$ cat src/rtl/credit_pool_cntr.sv
// credit_pool_cntr
//   Multi-channel credit manager. Each channel holds a loadable budget
//   (max) and a live credit count (cnt). Returned credits refill the count
//   up to max; a refill to a full channel is dropped and flagged sticky in
//   err_ovf. Every cycle at most one requesting channel with credit is
//   granted, round-robin starting from ptr, and that grant consumes one
//   credit at the next edge.
//
// Ports
//   clk          rising-edge clock
//   rst_b        asynchronous active-low reset
//   cfg_load     load cfg_credits into max/cnt of channel cfg_ch
//   cfg_ch       channel to load; out-of-range values ignore the load
//   cfg_credits  new budget and current credit for cfg_ch
//   credit_ret   one returned credit per set bit
//   req          per-channel send request
//   err_clr      clears every sticky err_ovf bit
//   gnt          combinational one-hot-or-zero grant
//   credit_cnt   live credit counts, channel i at [i*BW +: BW]
//   no_credits   cnt[i] == 0
//   low_credits  cnt[i] <= LOW_WM
//   err_ovf      sticky: a credit return to a full channel was dropped
module credit_pool_cntr #(
  parameter int NUM_CH = 4,
  parameter int BW     = 4,
  parameter int LOW_WM = 1,
  localparam int CHW   = $clog2(NUM_CH)
) (
  input  logic                 clk,
  input  logic                 rst_b,
  input  logic                 cfg_load,
  input  logic [CHW-1:0]       cfg_ch,
  input  logic [BW-1:0]        cfg_credits,
  input  logic [NUM_CH-1:0]    credit_ret,
  input  logic [NUM_CH-1:0]    req,
  input  logic                 err_clr,
  output logic [NUM_CH-1:0]    gnt,
  output logic [NUM_CH*BW-1:0] credit_cnt,
  output logic [NUM_CH-1:0]    no_credits,
  output logic [NUM_CH-1:0]    low_credits,
  output logic [NUM_CH-1:0]    err_ovf
);

  localparam int unsigned      NCH   = NUM_CH;
  localparam logic [BW-1:0]    LOW_V = BW'(LOW_WM);

  logic [NUM_CH-1:0][BW-1:0] cnt_q, cnt_d;
  logic [NUM_CH-1:0][BW-1:0] max_q, max_d;
  logic [CHW-1:0]            ptr_q, ptr_d;
  logic [NUM_CH-1:0]         err_q, err_d;

  logic [NUM_CH-1:0]         ld_sel;
  logic [NUM_CH-1:0]         elig;
  logic [NUM_CH-1:0]         gnt_c;
  logic [NUM_CH-1:0]         ovf;

  // Per-channel load decode; an out-of-range cfg_ch matches no channel.
  always_comb begin
    ld_sel = '0;
    elig   = '0;
    for (int unsigned i = 0; i < NCH; i++) begin
      ld_sel[i] = cfg_load && (cfg_ch == CHW'(i));
      elig[i]   = req[i] && (cnt_q[i] != '0) && !ld_sel[i];
    end
  end

  // Round-robin search from ptr; the pointer moves just past the winner.
  always_comb begin
    int unsigned idx;
    int unsigned nxt;
    logic [CHW-1:0] sel;
    logic found;
    gnt_c = '0;
    ptr_d = ptr_q;
    found = 1'b0;
    idx   = 0;
    nxt   = 0;
    sel   = '0;
    for (int unsigned k = 0; k < NCH; k++) begin
      idx = 32'(ptr_q) + k;
      if (idx >= NCH) idx = idx - NCH;
      sel = CHW'(idx);
      if (!found && elig[sel]) begin
        found      = 1'b1;
        gnt_c[sel] = 1'b1;
        nxt        = idx + 1;
        if (nxt == NCH) nxt = 0;
        ptr_d      = CHW'(nxt);
      end
    end
  end

  // Grant and return in the same cycle cancel, so a full channel can take
  // a return alongside its own grant without flagging an overflow.
  always_comb begin
    cnt_d = cnt_q;
    max_d = max_q;
    ovf   = '0;
    for (int unsigned i = 0; i < NCH; i++) begin
      if (ld_sel[i]) begin
        max_d[i] = cfg_credits;
        cnt_d[i] = cfg_credits;
      end else if (gnt_c[i] && !credit_ret[i]) begin
        cnt_d[i] = cnt_q[i] - BW'(1);
      end else if (!gnt_c[i] && credit_ret[i]) begin
        if (cnt_q[i] < max_q[i]) begin
          cnt_d[i] = cnt_q[i] + BW'(1);
        end else begin
          ovf[i] = 1'b1;
        end
      end
    end
    // A fresh overflow wins over a same-cycle clear.
    err_d = (err_q & ~{NUM_CH{err_clr}}) | ovf;
  end

  always_ff @(posedge clk or negedge rst_b) begin
    if (!rst_b) begin
      cnt_q <= '0;
      max_q <= '0;
      ptr_q <= '0;
      err_q <= '0;
    end else begin
      cnt_q <= cnt_d;
      max_q <= max_d;
      ptr_q <= ptr_d;
      err_q <= err_d;
    end
  end

  always_comb begin
    no_credits  = '0;
    low_credits = '0;
    for (int unsigned i = 0; i < NCH; i++) begin
      no_credits[i]  = (cnt_q[i] == '0);
      low_credits[i] = (cnt_q[i] <= LOW_V);
    end
  end

  assign gnt        = gnt_c;
  assign credit_cnt = cnt_q;
  assign err_ovf    = err_q;

endmodule

$ cat config.mk
export PLATFORM = asap7
export DESIGN_NAME = credit_pool_cntr
export DESIGN_NICKNAME = d
export VERILOG_FILES = /design/src/rtl/credit_pool_cntr.sv
export SDC_FILE = /design/constraint.sdc
export NUM_CORES = 1
export LEC_CHECK = 0
export BUFFER_PORTS_ARGS = -buffer_cell BUFx2_ASAP7_75t_R
export CAP_MARGIN = 0
export CORE_MARGIN = 1.2
export CORE_UTILIZATION = 26
export CORNER = WC
export CTS_CLUSTER_SIZE = 20
export DETAILED_ROUTE_END_ITERATION = 12
export PLACE_DENSITY = 0.53
export SYNTH_ARGS = -nofsm -noshare
export SYNTH_HDL_FRONTEND = slang
export SYNTH_SLANG_ARGS = --single-unit
export TNS_END_PERCENT = 50
$ cat constraint.sdc
# times in ps, capacitances in fF
create_clock -name clk -period 760 [get_ports clk]
set_input_delay 152 -clock clk [delete_from_list [all_inputs] [get_ports clk]]
set_output_delay 152 -clock clk [all_outputs]
set_load 10 [all_outputs]
# ---- Yosys cells after proc, flatten, opt, wreduce, memory -nomap -nowiden
# Cells that the tools add are included.
dict set report totals {
  output_inout_bits 32
  elab_cells 193
  inputBits 18
  ff_bits 38
}
dict set report op_classes {
  n_lt_le_gt_ge 20
  muxes 67
  n_eq_ne 7
  n_bitwise 6
  reduce_logical 64
  add_sub_neg 19
}
# operator n
set ops {}
lappend ops {{32-bit by 1-bit adder with 32-bit output (second input constant)} 4}
lappend ops {{32-bit by 3-bit equality test with 1-bit output (second input constant)} 4}
lappend ops {{32-bit two-way mux} 4}
lappend ops {{4-bit two-way mux} 20}
lappend ops {{1-bit logical AND} 27}
lappend ops {{1-bit two-way mux} 27}
lappend ops {{3-bit nonzero test} 8}
lappend ops {{4-bit nonzero test} 5}
lappend ops {{4-bit by 1-bit adder with 4-bit output (second input constant)} 4}
lappend ops {{4-bit by 1-bit less-or-equal comparator with 1-bit output (second input constant)} 4}
lappend ops {{4-bit zero test} 4}
lappend ops {{4-bit < comparator} 4}
lappend ops {{2-bit two-way mux} 8}
lappend ops {{4-bit bitwise OR} 4}
lappend ops {{4-bit by 1-bit subtractor with 4-bit output (second input constant)} 4}
lappend ops {{1-bit zero test} 15}
lappend ops {{2-bit by 3-bit < comparator with 1-bit output (second input constant)} 4}
lappend ops {{3-bit by 3-bit subtractor with 4-bit output (second input constant)} 3}
lappend ops {{3-bit >= comparator (second input constant)} 3}
lappend ops {{1-bit binary-select mux with 2-bit select} 4}
lappend ops {{1-bit demux with 2-bit select} 4}
lappend ops {{2-bit by 1-bit >= comparator with 1-bit output (second input constant)} 4}
lappend ops {{2-bit AND reduction} 4}
lappend ops {{2-bit by 2-bit adder with 3-bit output (second input constant)} 2}
lappend ops {{8 further kinds} 9}

# ---- Depth between registers and ports, before layout
# Gate-level depths: netlist of the first run.
dict set report logic_depth {
  depth_word 22
  mapped_depth 11
}

# ---- Worst setup path after synthesis of the first run
# OpenSTA, ideal clock, no wires.
dict set report synth_timing {
  path_kind {input-to-output}
  start {input port cfg_ch[0]}
  end {output port gnt[2]}
  setup_slack_ps 117.0
  path_buffers 2
  stages 8
  arrival_ps 491.0
  cell_sequence {BUFx3 -> INVx2 -> OR3x1 -> BUFx2 -> AO32x1 -> AOI21x1 -> OAI21x1 -> INVx1}
}
dict set report synth_between {
  elab_chain_len 16
  word_cells_on_any_way 40
  classes_between {3 x eq/ne; 15 x mux; 3 x bitwise; 19 x reduce/logical}
}
# element line_no
set synth_lines {}
lappend synth_lines {{from (decl)} 32} ;# input logic [CHW-1:0] cfg_ch,
lappend synth_lines {{2-bit by 1-bit equality test with 1-bit output (tied with other cells)} 62} ;# ld_sel[i] = cfg_load && (cfg_ch == CHW'(i));
lappend synth_lines {{1-bit logical AND} 62}
lappend synth_lines {{1-bit zero test} 63} ;# elig[i] = req[i] && (cnt_q[i] != '0) && !ld_sel[i];
lappend synth_lines {{1-bit logical AND} 63}
lappend synth_lines {{1-bit binary-select mux with 2-bit select} 83} ;# if (!found && elig[sel]) begin
lappend synth_lines {{1-bit two-way mux (implied by the code)} 83}
lappend synth_lines {{1-bit two-way mux} 83}
lappend synth_lines {{1-bit zero test} 83}
lappend synth_lines {{1-bit logical AND} 83}
lappend synth_lines {{1-bit two-way mux} 83}
lappend synth_lines {{1-bit zero test} 83}
lappend synth_lines {{1-bit logical AND} 83}
lappend synth_lines {{1-bit two-way mux} 83}
lappend synth_lines {{1-bit zero test} 83}
lappend synth_lines {{1-bit logical AND} 83}
lappend synth_lines {{4-bit two-way mux *} 83}
lappend synth_lines {{to (decl)} 37} ;# output logic [NUM_CH-1:0] gnt,
# Every way passes the cells marked *; elsewhere a longest branch is shown, timed or not. The select of a mux whose other input is x is not followed.

# ---- Worst setup path after layout of the first run
dict set report layout_timing {
  start {register cnt_q, in the netlist credit_cnt[12]}
  end {output port gnt[1]}
}
dict set report layout_between {
  elab_chain_len 15
  word_cells_on_any_way 27
  classes_between {15 x mux; 3 x bitwise; 9 x reduce/logical}
}
# element line_no
set layout_lines {}
lappend layout_lines {{from (decl)} 47} ;# logic [NUM_CH-1:0][BW-1:0] cnt_q, cnt_d;
lappend layout_lines {{from (signal assigned)} 124} ;# cnt_q <= cnt_d;
lappend layout_lines {{4-bit nonzero test *} 63}
lappend layout_lines {{1-bit logical AND * (2 in a row)} 63}
lappend layout_lines {{1-bit binary-select mux with 2-bit select} 83}
lappend layout_lines {{1-bit two-way mux (implied by the code)} 83}
lappend layout_lines {{1-bit two-way mux} 83}
lappend layout_lines {{1-bit zero test} 83}
lappend layout_lines {{1-bit logical AND} 83}
lappend layout_lines {{1-bit two-way mux} 83}
lappend layout_lines {{1-bit zero test} 83}
lappend layout_lines {{1-bit logical AND} 83}
lappend layout_lines {{1-bit two-way mux} 83}
lappend layout_lines {{1-bit zero test} 83}
lappend layout_lines {{1-bit logical AND} 83}
lappend layout_lines {{4-bit two-way mux *} 83}
# Marks and branches as above.

==> metrics.txt, run 1 <==
busiest grt layer M2; internal power 174 µW; Hold Path Class in2async; GR Util All Layers 5.42%; Syn Inst Count 335; global-route wire length before repair 1600 µm; Setup TNS Final 0 ps; # fillers 806; CP endpoint kind primary output; Final setup viols 0; post-CTS resize count 0; Top-Level Pins 50; Clock Sinks 38; VDD IR max about 1.2 mV; Worst Setup SP credit_cnt[12]; Critical Path Start Type flop; post-DP HPWL 796 µm; final count of hold timing violations 0; worst skew pair latency 82 ps; Reg clk slew, reported paths 35 ps; P per Cell Area 7100 nW/µm²; Cell variety after synth 42; Synth Area per Inst 0.130 µm²; Gate power share about two thirds; GR Layer Usage M2 13.6%; Post-synth ARST share 100%; cell area after synthesis around 44 µm²; WL final slightly above 1000 µm; PortBufs 49; H-tree levels 2; placer congestion estimate ~0.55; vias in the first global route roughly 3000; Avg WL per Cell about 2.1 µm; register area 14.4 µm²; Slew @ Worst Pin about 180 ps; routing usage on M4 1.95%; switching share of power 51.0%; largest net degree at the start of global routing 25; post-CTS setup buffer count 0; DR iter-0 viols 98; Synth Flop Type DFFASRHQNx1; status finished, final reports clean; Critical Path AT 556 ps; DRC viols 0; clock network power share 7.4%; Final Cycle Share 93.1%; R2R setup slack 149 ps; RSZ-0062 raised after global routing no; CP Class reg2out; number of synthesized register bits 38; Rows 47; max-slew violation count 0; Area Overhead vs Synth 14.8%; antenna fix cells 0; crit-path max FO 9; TritonRoute pass-1 iters 3; share of cells above drive strength 1 34.9%; final critical-path required period between 700 and 800 ps; cts bufs inserted 5; Synth Warn # 1; Data required, critical path 608 ps; max-cap viol count 0; P_sw 182 µW; Max Clock Skew 5.35 ps; post-synthesis sequential area ratio about a third; die area 236 µm²; WHS 75.8 ps; design area around 50 µm²; part of the power in registers around 26%; DR vias 3345; clk root buf BUFx4; CTS tree done; Nets 428; Core ar. 164 µm²; post-route ant nets 0; via-per-instance ratio 6.64; commonest non-fill, non-tap cell in the layout BUFx2; reg-to-reg startpoint credit_cnt[12]; Die Y-Extent 15.4 µm; leak pwr 0.446 µW; hold buffer count at CTS 0; area of the multi-input gates 24.1 µm²; achievable frequency 1410 MHz; max_slew headroom about 44%; total grt overflow 0; GRT M3 Usage approximately a tenth; commonest non-fill, non-tap cells in the layout 58 x BUFx2, 50 x INVx1, 38 x DFFASRHQNx1, 38 x TIEHIx1, 24 x AO21x1; Initial Utilization 26.7%; clk buf depth 2; DIE WIDTH 15.4 µm; Area after DPL 49.5 µm²
-- registers in the layout, summed over array words and instances, names as in the netlist --
register and cells:
credit_cnt 16, max_q 16, err_ovf 4, ptr_q 2
-- layout make-up --
class | instances | area share, %
Clock buffer | 7 | 1.31
Multi-Input combinational cell | 216 | 48.1
Inverter | 55 | 5.00
Sequential cell | 38 | 28.7
Timing Repair Buffer | 56 | 8.13
Tie cell | 38 | 3.31
Tap cell | 94 | 5.46
-- Yosys cell counts, types with 2 or more instances --
cell,count,share of area (%)
OA211x2,5,1.3
AOI22x1,4,1.3
AND4x1,2,0.47
BUFx2,11,1.8
OR3x1,13,2.6
AOI211x1,5,2.0
AND3x1,18,3.6
AND2x2,19,3.8
INVx2,4,0.53
AOI21x1,7,1.9
XNOR2x2,11,4.0
OA21x2,16,3.7
AO221x1,3,1.0
MAJx2,6,1.8
BUFx6f,9,3.0
NOR2x1,14,2.8
AO32x1,9,2.4
DFFASRHQNx1,38,33
OR4x1,2,0.47
XNOR2x1,2,0.80
OAI22x1,3,1.0
AOI221x1,2,0.93
INVx1,50,5.0
AO31x2,3,1.6
OA31x2,4,2.0
AO22x1,2,0.60
BUFx4f,2,0.53
OA22x2,2,0.67
OR2x2,3,0.60
AO21x1,24,4.8
BUFx3,3,0.60
NAND2x1,19,3.8
OAI21x1,9,2.4
NOR3x1,2,0.73
AND3x2,2,0.47
-- worst max-delay path, cell delays in order (launching register included) --
cell	delay, ps
DFFASRHQNx1	141
AND4x1	81
NOR3x1	42
AO21x1	49
AO221x2	75
INVx4	21
BUFx2	61
-- cells by family after synthesis --
logic type	Yosys count	share of synthesized area (%)
buffers and inverters	80	11.7
other	1	0.100
adders and majority gates	6	1.80
xor gates and xnor gates	13	4.84
DFF	38	33.0
AOI/OAI and AO/OA	101	28.6
and+or+nand+nor	96	20.0
-- power groups by stage --
stage / Combinational (µW) / Clock, µW / Sequential, µW
4_1_cts: 241 / 27.2 / 91.5
2_1_floorplan: 230 / 0 / 81.4
3_3_place_gp: 239 / 0 / 92.5
6_report: 239 / 26.3 / 91.4
3_5_place_dp: 240 / 0 / 92.7
5_1_grt: 250 / 28.6 / 93.1
-- through the flow --
step           std cells  worst slack, ps  util (%)  total power, µW
4_1_cts              504             48.7      30.6              359
5_1_grt              504             29.9      30.6              371
3_3_place_gp         497              108      30.2              332
6_report             504             52.5      30.6              356
3_5_place_dp         497              103      30.2              332
2_1_floorplan        372              117         -              311
-- path summary, 6_finish.rpt --
check,cells after the start,end
max,6,gnt[1]
min,1,err_ovf[3]
max reg2reg,8,credit_cnt[0]
min reg2reg,1,max_q[3]
max in group asynchronous,2,max_q[3]
min in group clk,1,max_q[3]
-- metal layers --
metal	up-vias	wire length [µm]	share of wire [%]
M2	1892	467	45
M6	0	0	0
M5	0	19	1.8
M7	-	0	0
M1	1242	-	-
M4	26	97	9.4
M3	185	450	44
Note: power is estimated with default switching activity, not from simulation.
==> run 2, diff against run 1 <==
Settings changed: CORE_UTILIZATION 26 to 55, PLACE_DENSITY 0.53 to 0.87.
Clock period 760 ps to 810 ps, I/O delays scaled along.
==> run 2 against run 1 <==
  * Critical path depth is the same
  * Final area is 2.6% lower
  * Final cell count is 6.9% lower
  * Highest routed layer unchanged
==> metrics.txt, run 2 (synthesis gave the netlist of run 1 again) <==
status finished, final reports clean (unchanged); worst skew pair latency 79 ps (was 82 ps); die area 128 µm² (was 236 µm²); slowest cell on the critical path DFFASRHQNx1 (unchanged); DR iter-0 viols 80 (was 98); DR vias 3287 (was 3345); antenna fix cells 0 (unchanged); Die Y-Extent 11.3 µm (was 15.4 µm); Reg clk slew, reported paths 52 ps (was 35 ps); Data required, critical path 648 ps (was 608 ps); # fillers 413 (was 806); Final Cycle Share 88.6%; critical-path cell list AND4x1, AOI211x1, AO32x1, AO221x2, INVx4, BUFx2 (was AND4x1, NOR3x1, AO21x1, AO221x2, INVx4, BUFx2); final critical-path required period between 700 and 800 ps; clk buf depth 2 (unchanged); commonest non-fill, non-tap cell in the layout BUFx2 (unchanged); clock network power share 6.5% (was 7.4%); WL final 892 µm (was 1030 µm); Max Clock Skew 8.06 ps (was 5.35 ps); Hold Path Class reg2reg (was in2async); total grt overflow 0 (unchanged); CTS tree done (unchanged); commonest non-fill, non-tap cells in the layout 57 x BUFx2, 50 x INVx1, 38 x DFFASRHQNx1, 38 x TIEHIx1, 24 x AO21x1 (was 58 x BUFx2, 50 x INVx1, 38 x DFFASRHQNx1, 38 x TIEHIx1, 24 x AO21x1); global-route wire length before repair 1440 µm (was 1600 µm); max-slew violation count 0 (unchanged); Clock Sinks 38 (unchanged); post-CTS setup buffer count 0 (unchanged); Initial Utilization 57.1% (was 26.7%); achievable frequency 1390 MHz; Area Overhead vs Synth 11.9% (was 14.8%); GR Util All Layers 8.78% (was 5.42%); TritonRoute pass-1 iters 4 (was 3); Slew @ Worst Pin 263 ps (was 178 ps); DRC viols 0 (unchanged); Critical Path Start Type flop (unchanged); crit-path max FO 8 (was 9); Critical Path AT 556 ps (about the same); switching share of power 51.3% (was 51.0%); cts bufs inserted 5 (unchanged); hold buffer count at CTS 0 (unchanged); DIE WIDTH 11.3 µm (was 15.4 µm); max_slew headroom 17.7% (was 44.3%); Gate power share 67.5% (was 67.0%); P per Cell Area 6770 nW/µm² (was 7100 nW/µm²); max-cap viol count 0 (unchanged); Layout Cells excl Fill 469 (was 504); leak pwr 0.439 µW (was 0.446 µW); post-CTS resize count 0 (unchanged); CP Class reg2out (unchanged); post-route ant nets 0 (unchanged); share of cells above drive strength 1 34.1% (was 34.9%); P_sw 170 µW (was 182 µW); clk root buf BUFx2 (was BUFx4); part of the power in registers 25.9% (was 25.6%); Rows 32 (was 47); vias in the first global route 3006 (was 2972); post-DP HPWL 692 µm (was 796 µm); Top-Level Pins 50 (unchanged); dpl cells 463 (was 497); final count of hold timing violations 0 (unchanged); via-per-instance ratio 7.01 (was 6.64); Final setup viols 0 (unchanged); Avg WL per Cell 1.90 µm (was 2.05 µm); placer congestion estimate 0.571 (was 0.555); CP endpoint kind primary output (unchanged); PortBufs 49 (unchanged); H-tree levels 2 (unchanged); largest net degree at the start of global routing 39 (was 25); slowest stage delay, CP 135 ps (was 141 ps); VDD IR max 1.61 mV (was 1.18 mV); Core ar. 76.5 µm² (was 164 µm²); Setup TNS Final 0 ps (unchanged); RSZ-0062 raised after global routing no (unchanged); internal power 161 µW (was 174 µW); Nets 424 (was 428)
-- run 2: worst max-delay path, delay by kind of cell, from the launching register on --
kind / cells / cell delay [ps]
AND/OR/NAND/NOR: 1 / 74
AO/OA/AOI/OAI: 3 / 183
buffers and inverters: 2 / 81
flip-flops: 1 / 135
-- run 2: worst paths after layout --
kind / from / to / slack (ps) / depth (start not counted)
worst max-delay path: credit_cnt[9] / gnt[1] / 92 / 6
worst min register to register: max_q[2] / max_q[2] / 86 / 1
max in group asynchronous: rst_b / max_q[15] / 618 / 1
min in group asynchronous: rst_b / credit_cnt[11] / 128 / 1
worst min-delay path: max_q[2] / max_q[2] / 86 / 1
worst max register to register: credit_cnt[12] / credit_cnt[2] / 210 / 8
-- run 2: per-stage QoR --
step / util, % / worst slack [ps] / total power [µW] / instance area, µm² / hold WS (ps)
6_report: 63.9 / 92.5 / 331 / 48.9 / 85.6
5_1_grt: 63.9 / 71.8 / 343 / 48.9 / 90.4
4_1_cts: 63.9 / 96.9 / 331 / 48.9 / 86.9
3_5_place_dp: 63.2 / 104 / 310 / 48.4 / 86.8
3_3_place_gp: 63.2 / 110 / 307 / 48.4 / 84.7
2_1_floorplan: - / 147 / 292 / 45.3 / 81.1
-- run 2: layout make-up --
class | count | area [µm²] | area share, %
clock buffer | 6 | 0.539 | 1.10
inverter | 55 | 2.51 | 5.13
timing repair buffer | 52 | 3.79 | 7.75
multi-input combinational | 216 | 24.1 | 49.3
tap | 64 | 1.87 | 3.82
sequential | 38 | 14.4 | 29.5
tie | 38 | 1.66 | 3.40
-- run 2: power groups by stage --
stage | Sequential [µW] | Clock (µW) | Combinational (µW)
after floorplan | 76.4 | 0 | 216
after global placement | 86.3 | 0 | 220
after detailed placement | 86.9 | 0 | 223
after CTS | 85.5 | 21.9 | 224
after global routing | 87.4 | 23.1 | 232
final | 85.9 | 21.6 | 224
-- run 2: layer usage --
metal / global-route usage, % / vias up / routed length [µm]
M1: - / 1233 / -
M2: 20.7 / 1750 / 305
M3: 17.1 / 276 / 418
M4: 3.22 / 28 / 145
M5: 1.98 / 0 / 23
M6: 0 / 0 / 0
M7: 0 / - / 0
==> run 3, diff against run 2 <==
==> constraint.sdc (replaced) <==
# times in ps, capacitances in fF
create_clock -name clk -period 810 [get_ports clk]
set_input_delay 162 -clock clk [delete_from_list [all_inputs] [get_ports clk]]
set_output_delay 162 -clock clk [all_outputs]
set_load 5 [all_outputs]
==> run 3 against run 2 <==
  * Clock power about the same
  * Critical path depth unchanged
  * Core utilization down 0.095 points
  * Global-route usage down 0.23 points
  * Non-clock buffer count down 1
  * Sequential power up 2%
  * Register-to-register slack worse by 5 ps
  * Highest routed layer unchanged
  * Hold slack better by 0.34 ps
==> metrics.txt, run 3 (synthesis gave the netlist of run 1 again) <==
Nets 423 (was 424); WL final 881 µm (was 892 µm); CP endpoint kind primary output (unchanged); clk root buf BUFx2 (unchanged); DR iter-0 viols 69 (was 80); slowest cell on the critical path DFFASRHQNx1 (unchanged); final count of hold timing violations 0 (unchanged); max-slew violation count 0 (unchanged); hold buffer count at CTS 0 (unchanged); part of the power in registers 29.2% (was 25.9%); TritonRoute pass-1 iters 3 (was 4); Final setup viols 0 (unchanged); via-per-instance ratio 7.03 (was 7.01); VDD IR max 1.48 mV (was 1.61 mV); Initial Utilization 57.1% (unchanged); Crit path max-delay family compound AO/OA/AOI/OAI gates (unchanged); commonest non-fill, non-tap cell in the layout BUFx2 (unchanged); global-route wire length before repair 1420 µm (was 1440 µm); total grt overflow 0 (unchanged); Tot Pwr 299 µW (was 331 µW); utilization after layout 63.8% (was 63.9%); Buffers & Inverters on Critical Path 2 (unchanged); post-DP HPWL 679 µm (was 692 µm); Core ar. 76.5 µm² (unchanged); switching share of power 46.3% (was 51.3%); post-CTS resize count 0 (unchanged); internal power 160 µW (was 161 µW); max_slew headroom 18.2% (was 17.7%); slowest stage delay, CP 147 ps (was 135 ps); clock network power share 7.2% (was 6.5%); Avg WL per Cell 1.88 µm (was 1.90 µm); Data required, critical path 648 ps (about the same); DR vias 3292 (was 3287); cts bufs inserted 5 (unchanged); Setup TNS Final 0 ps (unchanged); PortBufs 49 (unchanged); post-route ant nets 0 (unchanged); H-tree levels 2 (unchanged); die area 128 µm² (unchanged); RSZ-0062 raised after global routing no (unchanged); GR Util All Layers 8.55% (was 8.78%); worst skew pair latency 79 ps (about the same); max-cap viol count 0 (unchanged); P per Cell Area 6130 nW/µm² (was 6770 nW/µm²); Final Cycle Share 88.0% (was 88.6%); Max Clock Skew 7.23 ps (was 8.06 ps); fin worst setup slack 97.5 ps (was 92.5 ps); largest net degree at the start of global routing 39 (unchanged); leak pwr 0.438 µW (was 0.439 µW); Rows 32 (unchanged); achievable frequency 1400 MHz (was 1390 MHz); CTS tree done (unchanged); Critical Path AT 550 ps (was 556 ps); Reg clk slew, reported paths 50 ps (was 52 ps); DIE WIDTH 11.3 µm (unchanged); clk buf depth 2 (unchanged); Die Y-Extent 11.3 µm (unchanged); Critical Path Start Type flop (unchanged); CP Class reg2out (unchanged); share of cells above drive strength 1 33.9% (was 34.1%); # fillers 412 (was 413); post-CTS setup buffer count 0 (unchanged); antenna fix cells 0 (unchanged); critical-path cell list AND4x1, AOI211x1, AO32x1, AO221x2, INVx4, BUFx2 (unchanged); final critical-path required period 712 ps (was 718 ps); Hold Path Class reg2reg (unchanged); P_sw 139 µW (was 170 µW); Gate power share 63.6% (was 67.5%); Slew @ Worst Pin 262 ps (was 263 ps); Clock Sinks 38 (unchanged); Top-Level Pins 50 (unchanged); crit-path max FO 10 (was 8); DRC viols 0 (unchanged); status finished, final reports clean (unchanged); dpl ws 119 ps (was 104 ps); Area Overhead vs Synth 11.7% (was 11.9%); commonest non-fill, non-tap cells in the layout 56 x BUFx2, 50 x INVx1, 38 x DFFASRHQNx1, 38 x TIEHIx1, 24 x AO21x1 (was 57 x BUFx2, 50 x INVx1, 38 x DFFASRHQNx1, 38 x TIEHIx1, 24 x AO21x1); vias in the first global route 3002 (was 3006); placer congestion estimate 0.566 (was 0.571)
run 3: worst paths after layout:
| kind | endpoint | slack, ps | cells after the start | startpoint |
|---|---|---|---|---|
| worst max-delay path | gnt[1] | 98 | 6 | credit_cnt[8] |
| worst min-delay path | max_q[3] | 86 | 1 | max_q[3] |
| worst max register to register | credit_cnt[0] | 204 | 8 | credit_cnt[12] |
| worst min register to register | max_q[3] | 86 | 1 | max_q[3] |
| max in group asynchronous | credit_cnt[14] | 622 | 1 | rst_b |
| min in group asynchronous | credit_cnt[11] | 130 | 1 | rst_b |
run 3: final cells by class:
type,count,area (µm²),area share (%)
clock buffers,6,0.539,1.10
multi-input cells,216,24.1,49.4
well taps,64,1.87,3.82
flip-flops and latches,38,14.4,29.5
inverters,55,2.51,5.14
repair buffers,51,3.72,7.61
tie cells,38,1.66,3.40
run 3: stage by stage:
step	hold slack, ps	cell area [µm²]	cells
2_1_floorplan	81.1	45.3	372
3_3_place_gp	84.8	48.3	462
3_5_place_dp	87.4	48.3	462
4_1_cts	86.5	48.8	468
5_1_grt	91.6	48.8	468
6_report	85.9	48.8	468
run 3: power by group through the flow:
stage | Clock, µW | Sequential (µW) | Combinational, µW
finish | 21.6 | 87.3 | 190
global route | 23.0 | 88.9 | 198
CTS | 21.8 | 87.1 | 190
detailed placement | 0 | 88.6 | 189
global placement | 0 | 87.7 | 187
floorplan | 0 | 76.4 | 184
run 3: routing by layer:
| metal | vias up | global-route usage [%] | wire length (µm) |
|---|---|---|---|
| M6 | 0 | 0 | 0 |
| M7 | - | 0 | 0 |
| M1 | 1231 | - | - |
| M3 | 269 | 17.0 | 419 |
| M2 | 1767 | 20.0 | 319 |
| M5 | 0 | 1.72 | 18 |
| M4 | 25 | 2.94 | 124 |
